**src/rtl/flag_window_tx.sv**
```systemverilog
// flag_window_tx: driving end of the window/flag link. Each accepted request
// presents a registered flag, holds `window` high for the requested number of
// cycles with the flag stable, then issues a one-cycle hold (done) and a gap.
//
// Ports:
//   clk       in   clock
//   reset     in   synchronous, active-high reset
//   start     in   request strobe (accepted when ready=1 and win_len!=0)
//   flag_val  in   flag level, sampled on acceptance
//   win_len   in   window length in cycles, sampled on acceptance
//   corrupt   in   invert flag_out next cycle if that cycle is a window cycle
//   ready     out  high in IDLE
//   window    out  framing window
//   flag_out  out  flag level
//   done      out  one-cycle pulse in the hold cycle
module flag_window_tx #(
    parameter int LEN_W = 8,
    parameter int SETUP = 1,
    parameter int GAP   = 2
) (
    input  logic             clk,
    input  logic             reset,
    input  logic             start,
    input  logic             flag_val,
    input  logic [LEN_W-1:0] win_len,
    input  logic             corrupt,
    output logic             ready,
    output logic             window,
    output logic             flag_out,
    output logic             done
);

    localparam int unsigned PH_W = 4;

    typedef enum logic [2:0] {
        ST_IDLE   = 3'd0,
        ST_SETUP  = 3'd1,
        ST_WINDOW = 3'd2,
        ST_HOLD   = 3'd3,
        ST_GAP    = 3'd4
    } state_t;

    state_t           state_q,    state_d;
    logic [LEN_W-1:0] win_cnt_q,  win_cnt_d;
    logic [PH_W-1:0]  ph_cnt_q,   ph_cnt_d;
    logic             flag_lat_q, flag_lat_d;
    logic             ready_d, window_d, flag_out_d, done_d;

    // State, counters and registered outputs
    always_ff @(posedge clk) begin
        if (reset) begin
            state_q    <= ST_IDLE;
            win_cnt_q  <= '0;
            ph_cnt_q   <= '0;
            flag_lat_q <= 1'b0;
            ready      <= 1'b1;
            window     <= 1'b0;
            flag_out   <= 1'b0;
            done       <= 1'b0;
        end else begin
            state_q    <= state_d;
            win_cnt_q  <= win_cnt_d;
            ph_cnt_q   <= ph_cnt_d;
            flag_lat_q <= flag_lat_d;
            ready      <= ready_d;
            window     <= window_d;
            flag_out   <= flag_out_d;
            done       <= done_d;
        end
    end

    // Next state, counters, and next-cycle output values
    always_comb begin
        state_d    = state_q;
        win_cnt_d  = win_cnt_q;
        ph_cnt_d   = ph_cnt_q;
        flag_lat_d = flag_lat_q;

        case (state_q)
            ST_IDLE: begin
                if (start && (win_len != '0)) begin
                    flag_lat_d = flag_val;
                    // Window counter doubles as the latched length until WINDOW
                    win_cnt_d  = win_len;
                    if (SETUP == 0) begin
                        state_d = ST_WINDOW;
                    end else begin
                        state_d  = ST_SETUP;
                        ph_cnt_d = PH_W'(SETUP - 1);
                    end
                end
            end
            ST_SETUP: begin
                if (ph_cnt_q == '0) begin
                    state_d = ST_WINDOW;
                end else begin
                    ph_cnt_d = ph_cnt_q - PH_W'(1);
                end
            end
            ST_WINDOW: begin
                // Counter holds remaining cycles including the current one; stops at 0
                win_cnt_d = win_cnt_q - LEN_W'(1);
                if (win_cnt_q == LEN_W'(1)) begin
                    state_d = ST_HOLD;
                end
            end
            ST_HOLD: begin
                if (GAP == 0) begin
                    state_d = ST_IDLE;
                end else begin
                    state_d  = ST_GAP;
                    ph_cnt_d = PH_W'(GAP - 1);
                end
            end
            ST_GAP: begin
                if (ph_cnt_q == '0) begin
                    state_d = ST_IDLE;
                end else begin
                    ph_cnt_d = ph_cnt_q - PH_W'(1);
                end
            end
            default: begin
                state_d = ST_IDLE;
            end
        endcase

        ready_d    = (state_d == ST_IDLE);
        window_d   = (state_d == ST_WINDOW);
        done_d     = (state_d == ST_HOLD);
        flag_out_d = flag_out;
        case (state_d)
            ST_SETUP:  flag_out_d = flag_lat_d;
            // Corruption only touches the output register, never the latched flag
            ST_WINDOW: flag_out_d = flag_lat_d ^ corrupt;
            ST_HOLD:   flag_out_d = flag_lat_d;
            default:   flag_out_d = flag_out;
        endcase
    end

endmodule

```
**config.mk**
```make
export PLATFORM = ihp-sg13g2
export DESIGN_NAME = flag_window_tx
export DESIGN_NICKNAME = d
export VERILOG_FILES = /design/src/rtl/flag_window_tx.sv
export SDC_FILE = /design/constraint.sdc
export NUM_CORES = 1
export LEC_CHECK = 0
export BUFFER_PORTS_ARGS = -buffer_cell sg13g2_buf_2
export CAP_MARGIN = 20
export CORE_AREA = 18 18 98 101
export DETAILED_ROUTE_END_ITERATION = 6
export DIE_AREA = 0 0 116 119
export HOLD_SLACK_MARGIN = 0.02
export MAX_ROUTING_LAYER = Metal4
export PLACE_DENSITY = 0.63
export SLEW_MARGIN = 20
export SYNTH_ARGS = -nofsm -noshare
export SYNTH_HDL_FRONTEND = slang
export SYNTH_SLANG_ARGS = --single-unit
```
**constraint.sdc**
```tcl
create_clock -name clk -period 1.2 [get_ports clk]
set_input_delay 0.06 -clock clk [delete_from_list [all_inputs] [get_ports clk]]
set_output_delay 0.06 -clock clk [all_outputs]
set_load 0.02 [all_outputs]
```
==> results of run 1 <==
[through the flow]
step	hold slack (ns)	setup WS, ns	util, %	instance area, µm²
after floorplan	0.197	0.0604	-	2420
after global placement	0.221	0.0483	41.5	2620
after detailed placement	0.221	0.0196	41.5	2620
after CTS	0.0745	0.0195	42.9	2710
after global routing	0.0663	-0.0266	43.6	2760
final	0.0817	0.0559	43.6	2760
[how the worst min path moves through the flow]
| stage | slack [ns] | from | end |
|---|---|---|---|
| floorplan | 0.20 | win_len[0] | win_cnt_q[0]$_SDFFE_PP0P_ |
| global placement | 0.22 | reset | flag_out$_SDFFE_PP0P_ |
| detailed placement | 0.22 | reset | flag_out$_SDFFE_PP0P_ |
| finish | 0.08 | win_len[0] | win_cnt_q[0]$_SDFFE_PP0P_ |
| global route | 0.07 | win_len[0] | win_cnt_q[0]$_SDFFE_PP0P_ |
| CTS | 0.07 | win_len[0] | win_cnt_q[0]$_SDFFE_PP0P_ |
[cell type report]
cell class                      count  area (µm²)  share of cell area [%]
Clock buffer                        5        72.6                    2.63
Inverter                            9        49.0                    1.78
Multi-Input combinational cell    119        1200                    43.4
Sequential cell                    20         980                    35.5
Tie cell                           20         145                    5.27
Timing Repair Buffer               37         312                    11.3
[cells in the final DEF, fill, tap and decap left out, drive strengths merged]
cell          n
nor2         13
or4           2
inv           9
or2           3
nand4         2
nor4          3
tiehi        20
a22oi         3
or3           1
o21ai        18
dlygate4sd3   1
nor3         12
buf          41
nand2        11
a221oi        3
xnor2         1
a21o          4
nand3b        2
nand2b        3
nand3         7
dfrbpq       20
mux2          3
a21oi        14
and2          6
nor2b         8
[repair_timing]
item | in CTS | in global routing
endpoints found under the hold margin | 1 | 0
endpoints found under the setup margin | 0 | 8
hold buffers | 1 | 0
setup buffers | 0 | 2
resized for setup | 0 | 7
[flip-flops by register name, indices dropped and copies added (netlist names)]
register	flops
state_q	3
done	1
ready	1
flag_lat_q	1
window	1
flag_out	1
win_cnt_q	8
ph_cnt_q	4
[kinds of logic after synthesis]
group	after synthesis	synth area share [%]
AOI/OAI and AO/OA	42	18.8
other	1	0.318
muxes	3	2.39
xor gates and xnor gates	1	0.637
and+or+nand+nor	73	29.5
buffers and inverters	17	5.41
DFF	20	43.0
[routing by layer]
metal / GRT usage, % / up-vias
Metal5: - / -
Metal4: 0 / 0
Metal3: 6.89 / 26
Metal2: 12.4 / 524
Metal1: - / 651
[worst max-delay path: cells and delay by family (launching register included)]
family,cells,cell delay [ns]
flops,1,0.21
simple gates,4,0.63
compound gates,2,0.18
[power by group through the flow]
stage / Combinational [W] / Clock [W] / Sequential [W]
after floorplan: 0.000191 / 0 / 0.00100
after global placement: 0.000265 / 0 / 0.00100
after detailed placement: 0.000265 / 0 / 0.00100
after CTS: 0.000268 / 0.000319 / 0.000992
after global routing: 0.000314 / 0.000345 / 0.000997
final: 0.000278 / 0.000306 / 0.000993
==> impl_results.md, run 1 <==
- CTS Buf Count: 5
- Vias in the first global route: 1219
- Part of the power in combinational logic: 17.6%
- Crit path from: ph_cnt_q[1]$_SDFFE_PP0P_
- Final number of hold-violating endpoints: 0
- Routed len/inst: 19.9 µm
- Die ar.: 13800 µm²
- Area delta synth->final: 20.9%
- Most frequent cell after synthesis: dfrbpq_1
- Clk pin slew, worst setup/hold paths: 0.04 ns
- First-pass GRT wire length: 7140 µm
- Vias per cell: 5.72
- Largest net degree at the start of global routing: 9
- Worst Path Required: 1.27 ns
- Largest area contributor in the netlist: dfrbpq_1
- Pwr Density: 572 nW/µm²
- Metal2 WL: 2310 µm
- 1st-iter DRT viols: 105
- CTS tree: done
- Die height: 119 µm
- Core area: 6330 µm²
- H-tree depth: 2
- Port buffer count: 16
- Crit path capture: flag_out$_SDFFE_PP0P_
- Drt drc: 0
- Longest Clk Path Bufs: 2
- Crit path kind: reg -> reg
- Top cell type's share of synthesized area: 43.0%
- Max rail drop VDD: 2870 µV
- N_diodes: 0
- Clk root buf: buf_4
- Hold Crit Depth: 3
- Switching share of power: 21.5%
- Fmax achieved: 874 MHz
- Sequential area share after synthesis: 43.0%
- Max-fanout violation count: 0
- Critical path launch point type: flip-flop
- Grt total ovfl: 0
- Total number of vias: 1201
- CP endpoint kind: flip-flop
- # fillers: 403
- Flop-to-flop setup slack: 0.06 ns
- Die width: 116 µm
- Total negative setup slack: 0 ns
- Initial antenna violation count: 0
- Fin cells: 210
- Total power: 0.00158 W
- Post-Synthesis Cells: 157
- Switch Pwr: 0.000339 W
- Flop pwr share: 63.0%
- Yosys warning count: 1
- Ports: 17
- Clock tree sinks: 20
- Mapped Area: 2280 µm²
- Inst Count DP: 202
- Initial Util: 36.0%
- Ys flop type: dfrbpq_1
- Reg2reg start: ph_cnt_q[1]$_SDFFE_PP0P_
- Clk network pwr share: 19.4%
- DRT Wirelength: 4190 µm
- Metal3 WL: 1760 µm
- Minimum clock period: 1.14 ns
- Number of max-cap violations: 0
- Metal4 WL: 111 µm
- Status: completed
- Worst R2R Path Depth: 6
- Internal power: 0.00124 W
- Synth cell count leaders: 20 x dfrbpq_1, 18 x o21ai_1, 12 x a21oi_1, 12 x nor2_1
- GRT Util Overall: 6.47%
- Unique cell type count in the Yosys netlist: 29
- CP peak stage delay: 0.21 ns
- Crit path max fanout: 5
- Worst-Skew Late Latency: 0.19 ns
- Gpl congestion: 0.594
- First-pass detailed-route iteration total: 4
- Crit Reg-Reg Endpoint: flag_out$_SDFFE_PP0P_
- Hpwl dp: 3340 µm
- Hold Crit Class: in -> reg
- Final setup vio count: 0
- Area contributors post-synth: dfrbpq_1 43%, o21ai_1 7.2%, a21oi_1 4.8%
- TAP cells: 0
- Final period utilization: 95.3%
- Final nets: 225
- Worst Tran Pin Value: 0.205 ns
- Row count: 21
- CP Cell Sequence: nor3_2 -> nand2b_2 -> o21ai_1 -> nand3_1 -> or3_1 -> a21oi_2
- Layout cell share with drive strength beyond 1: 16.7%
- Syn avg cell area: 14.5 µm²
- Worst Path Arrival: 1.21 ns
- Antenna Nets Post-Route: 0
- RSZ-0062 raised after global routing: yes
- Slowest-stage cell, CP: dfrbpq_1
- Clock Skew: 0.00653 ns
- Slew Limit Fails: 0
- Relative slew slack: 91.8%
- Post-synthesis register bit count: 20
- Leakage power: 232 nW
- Top Metal Used: Metal4
Power figures use the tool's default switching activity.
==> run 2: changes to the inputs <==
--- a/config.mk
+++ b/config.mk
@@ -13,6 +13,7 @@
 export HOLD_SLACK_MARGIN = 0.02
 export MAX_ROUTING_LAYER = Metal4
 export PLACE_DENSITY = 0.63
+export RECOVER_POWER = 100
 export SLEW_MARGIN = 20
 export SYNTH_ARGS = -nofsm -noshare
 export SYNTH_HDL_FRONTEND = slang
==> run 2 against run 1 <==
Register-to-register slack hardly changed. Critical path depth unchanged. Clock skew about the same.
==> impl_results.md, run 2 (synthesized netlist as in run 1, its figures left out) <==
- Status: completed
- Slack of the critical path: 0.0551 ns
- Critical path launch point type: flip-flop
- Final period utilization: 95.4%
- Internal power: 0.00123 W
- Pwr Density: 575 nW/µm²
- Post-place setup slack: 0.0196 ns
- Clk network pwr share: 19.5%
- Relative slew slack: 91.7%
- CP top delay family: simple AND/OR/NAND/NOR gates
- Metal3 WL: 1770 µm
- DRT Wirelength: 4190 µm
- Max-fanout violation count: 0
- Worst-Skew Late Latency: 0.19 ns
- Gpl congestion: 0.594
- Worst Path Arrival: 1.21 ns
- H-tree depth: 2
- Vias per cell: 5.75
- Initial antenna violation count: 0
- Routed len/inst: 20.0 µm
- Core area: 6330 µm²
- Slew Limit Fails: 0
- Max FFs per register: 8
- Max rail drop VDD: 2860 µV
- Layout cell share with drive strength beyond 1: 13.8%
- Final setup vio count: 0
- Die height: 119 µm
- First-pass GRT wire length: 7140 µm
- Area delta synth->final: 19.9%
- Crit path max fanout: 5
- Crit path kind: reg -> reg
- Initial Util: 36.0%
- Total negative setup slack: 0 ns
- Largest Register: win_cnt_q
- CP endpoint kind: flip-flop
- Clk root buf: buf_4
- Switch Pwr: 0.000338 W
- GRT Util Overall: 6.47%
- Ports: 17
- CP peak stage delay: 0.21 ns
- Flop pwr share: 63.1%
- Commonest non-fill, non-tap cell in the layout: buf_1
- Worst Tran Pin Value: 0.208 ns
- Metal4 WL: 103 µm
- CTS tree: done
- Die width: 116 µm
- Die ar.: 13800 µm²
- Metal2 WL: 2320 µm
- RSZ-0062 raised after global routing: yes
- First-pass detailed-route iteration total: 4
- Clock tree sinks: 20
- Most frequent cells in the layout: 21 x buf_1, 20 x dfrbpq_1, 20 x tiehi
- Row count: 21
- Drt drc: 0
- Total number of vias: 1208
- Total power: 0.00157 W
- Buffers & Inverters on Critical Path: 0
- TAP cells: 0
- Minimum clock period: 1.14 ns
- CP Cell Sequence: nor3_2 -> nand2b_2 -> o21ai_1 -> nand3_1 -> or3_1 -> a21oi_2
- Number of max-cap violations: 0
- Vias in the first global route: 1219
- Final nets: 225
- Longest Clk Path Bufs: 2
- CTS Buf Count: 5
- Fmax achieved: 873 MHz
- Clk pin slew, worst setup/hold paths: 0.04 ns
- Biggest registers after layout: win_cnt_q x8, ph_cnt_q x4, state_q x3
- N_diodes: 0
- Part of the power in combinational logic: 17.4%
- Hpwl dp: 3340 µm
- Worst Path Required: 1.27 ns
- Final number of hold-violating endpoints: 0
- Clock Skew: 0.00607 ns
- Slowest-stage cell, CP: dfrbpq_1
- Switching share of power: 21.5%
- Leakage power: 232 nW
- Antenna Nets Post-Route: 0
- 1st-iter DRT viols: 98
- Hold Crit Class: in -> reg
- Largest net degree at the start of global routing: 9
- Grt total ovfl: 0
- Port buffer count: 16
## run 2: stage by stage
stage	std cells	instance area, µm²	util, %	hold WS [ns]
after global placement	202	2620	41.5	0.221
final	210	2730	43.2	0.0804
after detailed placement	202	2620	41.5	0.221
after global routing	210	2730	43.2	0.0663
after floorplan	176	2420	-	0.197
after CTS	208	2710	42.9	0.0745
## run 2: cell type report
| cell class | instances | area (µm²) |
|---|---|---|
| timing repair buffer | 37 | 305 |
| multi-input combinational | 119 | 1180 |
| sequential | 20 | 980 |
| tie | 20 | 145 |
| fill | 406 | 3590 |
| inverter | 9 | 49.0 |
| clock buffer | 5 | 72.6 |
## run 2: path summary, 6_finish.rpt
check,from,end,slack (ns),cells after the start
max,ph_cnt_q[1]$_SDFFE_PP0P_,flag_out$_SDFFE_PP0P_,0.06,6
min,win_len[0],win_cnt_q[0]$_SDFFE_PP0P_,0.08,3
max reg2reg,ph_cnt_q[1]$_SDFFE_PP0P_,flag_out$_SDFFE_PP0P_,0.06,6
min reg2reg,win_cnt_q[5]$_SDFFE_PP0P_,win_cnt_q[5]$_SDFFE_PP0P_,0.31,2
## run 2: what timing repair did
item                                    4_1_cts  5_1_grt
hold endpoints to repair                      1        0
setup buffers                                 0        2
endpoints found under the setup margin        0        8
hold buffers                                  1        0
gates resized for setup                       0        7
## run 2: power by group through the flow
stage	Clock, W	Sequential [W]	Combinational [W]
detailed placement	0	0.00100	0.000265
global route	0.000345	0.000997	0.000310
CTS	0.000319	0.000992	0.000268
finish	0.000306	0.000993	0.000273
floorplan	0	0.00100	0.000191
global placement	0	0.00100	0.000265
## run 2: worst register-to-register path, stage delays in order, from the launching register on
cell and delay (ns):
dfrbpq_1 0.21, nor3_2 0.19, nand2b_2 0.12, o21ai_1 0.11, nand3_1 0.14, or3_1 0.18, a21oi_2 0.07
## run 2: layer usage
layer	share of wire, %	vias up	global-route usage (%)
Metal1	-	653	-
Metal2	55	534	12.4
Metal3	42	21	6.89
Metal4	2.5	0	0
Metal5	0	-	-
==> run 3: changes to the inputs <==
--- a/config.mk
+++ b/config.mk
@@ -5,15 +5,17 @@
 export SDC_FILE = /design/constraint.sdc
 export NUM_CORES = 1
 export LEC_CHECK = 0
+export ABC_AREA = 1
 export BUFFER_PORTS_ARGS = -buffer_cell sg13g2_buf_2
 export CAP_MARGIN = 20
-export CORE_AREA = 18 18 98 101
+export CORE_AREA = 18 18 96 99
 export DETAILED_ROUTE_END_ITERATION = 6
-export DIE_AREA = 0 0 116 119
+export DIE_AREA = 0 0 114 117
 export HOLD_SLACK_MARGIN = 0.02
 export MAX_ROUTING_LAYER = Metal4
-export PLACE_DENSITY = 0.63
+export PLACE_DENSITY = 0.64
 export RECOVER_POWER = 100
+export REMOVE_ABC_BUFFERS = 1
 export SLEW_MARGIN = 20
 export SYNTH_ARGS = -nofsm -noshare
 export SYNTH_HDL_FRONTEND = slang
==> run 3 against run 2 <==
Global-route usage fell by 0.64 points. Highest routed layer unchanged. Critical path type unchanged. Clock skew is essentially flat. Sequential power is 27% higher. Largest cell class unchanged. Die area fell by 3.4%. Hold slack lost 0.0060 ns. Synthesized cell count up 5.1%. Register-to-register slack better by 0.07 ns. Critical path depth grew 4. Utilization shrank 0.26 points. Non-clock buffer count down 7. Sequential cell count unchanged.
==> impl_results.md, run 3 <==
- DRT Wirelength: 3700 µm
- Initial antenna violation count: 0
- Final hold slack: 0.0744 ns
- Status: completed
- Area contributors post-synth: dfrbpq_1 45%, nor2_1 12%, a21oi_1 7.0%
- Max FFs per register: 8
- Worst Path Arrival: 1.13 ns
- Post-synthesis register bit count: 20
- Core area: 6170 µm²
- Worst Tran Pin Value: 0.197 ns
- Mapped Area: 2190 µm²
- Placed instance area: 2500 µm²
- Relative slew slack: 92.2%
- Antenna Nets Post-Route: 0
- Post-Synthesis Cells: 165
- Unique cell type count in the Yosys netlist: 24
- Reg2reg start: ph_cnt_q[0]$_SDFFE_PP0P_
- Slew Limit Fails: 0
- Clock Skew: 0.00583 ns
- Slowest-stage cell, CP: dfrbpq_1
- 1st-iter DRT viols: 85
- Crit path capture: ready$_SDFF_PP1_
- Ports: 17
- Longest Clk Path Bufs: 2
- Crit path max fanout: 4
- Critical path launch point type: flip-flop
- TAP cells: 0
- Sequential area share after synthesis: 44.8%
- Hold Crit Class: in -> reg
- First-pass detailed-route iteration total: 4
- CTS Buf Count: 5
- Number of max-cap violations: 0
- Final setup vio count: 0
- Final nets: 232
- CTS tree: done
- Die width: 114 µm
- N_diodes: 0
- Syn avg cell area: 13.3 µm²
- Fin area: 2650 µm²
- Worst R2R Path Depth: 10
- Layout Utilization: 42.9%
- Crit Reg-Reg Endpoint: ready$_SDFF_PP1_
- Leakage power: 228 nW
- Drt drc: 0
- Hpwl dp: 2950 µm
- Initial Util: 35.4%
- Most frequent cell after synthesis: nor2_1
- Die ar.: 13300 µm²
- Commonest non-fill, non-tap cell in the layout: nor2_1
- CP peak stage delay: 0.20 ns
- Final period utilization: 89.6%
- Clock tree sinks: 20
- Routed len/inst: 17.0 µm
- Port buffer count: 16
- Crit-path most repeated cell: nor2_1
- Minimum clock period: 1.08 ns
- Crit path from: ph_cnt_q[0]$_SDFFE_PP0P_
- Fmax achieved: 930 MHz
- CP Cell Sequence: nor2_2 -> nand2b_2 -> nor2_2 -> nor2_1 -> nor2_1 -> nand2_2 -> buf_1 -> inv_1 -> nor2_1 -> nor3_1
- Vias per cell: 5.23
- Yosys warning count: 1
- Layout cell share with drive strength beyond 1: 17.1%
- Crit path kind: reg -> reg
- Largest area contributor in the netlist: dfrbpq_1
- Flop-to-flop setup slack: 0.12 ns
- Area delta synth->final: 21.1%
- GRT Util Overall: 5.83%
- Synth cell count leaders: 36 x nor2_1, 20 x dfrbpq_1, 19 x nand2_1
- Grt total ovfl: 0
- Clk root buf: buf_4
- First-pass GRT wire length: 6260 µm
- Total number of vias: 1134
- Largest net degree at the start of global routing: 9
- Max rail drop VDD: 6480 µV
- Total power: 0.00244 W
- Biggest registers after layout: win_cnt_q x8, ph_cnt_q x4, state_q x3
- Final number of hold-violating endpoints: 0
- Pwr Density: 921 nW/µm²
- Vias in the first global route: 1166
- Top cell type's share of synthesized area: 44.8%
- Total negative setup slack: 0 ns
- Die height: 117 µm
- Ys flop type: dfrbpq_1
- H-tree depth: 2
- Worst Path Required: 1.26 ns
- Clk pin slew, worst setup/hold paths: 0.04 ns
- Worst-Skew Late Latency: 0.19 ns
- Most frequent cells in the layout: 35 x nor2_1, 20 x tiehi, 19 x nand2_1
- CP endpoint kind: flip-flop
- Row count: 21
- Gpl congestion: 0.583
- Largest Register: win_cnt_q
- Max-fanout violation count: 0
run 3: changes by cell type after synthesis, sizes merged, moves of 4 or more:
cell,before,now
a21o,4,0
and2,6,1
buf,8,2
inv,9,19
nand2,11,22
nor2,13,38
o21ai,18,12
run 3: worst max-delay path, delay by kind of cell (launching register included):
kind	cells	cell delay, ns
AND/OR/NAND/NOR	8	0.61
flip-flops	1	0.20
buffers and inverters	2	0.13
run 3: worst min path at each step:
| stage | from | end | slack [ns] | cells past startpoint |
|---|---|---|---|---|
| final | win_len[1] | win_cnt_q[1]$_SDFFE_PP0P_ | 0.07 | 3 |
| after detailed placement | reset | ph_cnt_q[3]$_SDFFE_PP0P_ | 0.23 | 2 |
| after global routing | win_len[1] | win_cnt_q[1]$_SDFFE_PP0P_ | 0.08 | 3 |
| after CTS | reset | ph_cnt_q[3]$_SDFFE_PP0P_ | 0.03 | 2 |
| after floorplan | reset | win_cnt_q[4]$_SDFFE_PP0P_ | 0.11 | 1 |
| after global placement | reset | ph_cnt_q[3]$_SDFFE_PP0P_ | 0.23 | 2 |
run 3: cell type report:
class / instances / area [µm²]
clock buffer: 5 / 72.6
fill: 409 / 3520
inverter: 19 / 134
multi-input combinational: 123 / 1060
sequential: 20 / 985
tie: 20 / 145
timing repair buffer: 30 / 256
run 3: cell families (layout without fill, tap and decap cells):
| group | count (synthesis) | count (layout) | synth area share (%) |
|---|---|---|---|
| AO/OA/AOI/OAI | 30 | 30 | 12.5 |
| other | 1 | 20 | 0.332 |
| AND/OR/NAND/NOR | 92 | 92 | 34.7 |
| buffers and inverters | 21 | 54 | 7.05 |
| XOR/XNOR | 1 | 1 | 0.663 |
| flip-flops | 20 | 20 | 44.8 |
run 3: report_power, final:
part	internal (W)	total [W]	switching, W
Sequential	0.00117	0.00126	0.0000939
Combinational	0.000350	0.000883	0.000533
Clock	0.000153	0.000295	0.000142
Total	0.00167	0.00244	0.000770
run 3: routing by layer:
layer   wire length, µm  up-vias  global-route usage, %  share of wire, %
Metal3             1590       16                   6.78                43
Metal4               73        0                      0               2.0
Metal2             2040      486                   10.5                55
Metal1                -      632                      -                 -
Metal5                0        -                      -                 0
run 3: stage by stage:
stage / setup WS [ns] / instances
after floorplan: 0.0743 / 182
after global placement: 0.0908 / 205
after detailed placement: 0.0628 / 205
after CTS: 0.0488 / 210
after global routing: -0.0144 / 217
final: 0.125 / 217
run 3: timing repair:
action                                  CTS  global route
resized for setup                         0             7
endpoints found under the setup margin    0             7
setup buffers                             0             6
hold endpoints to repair                  0             1
hold buffers                              0             1
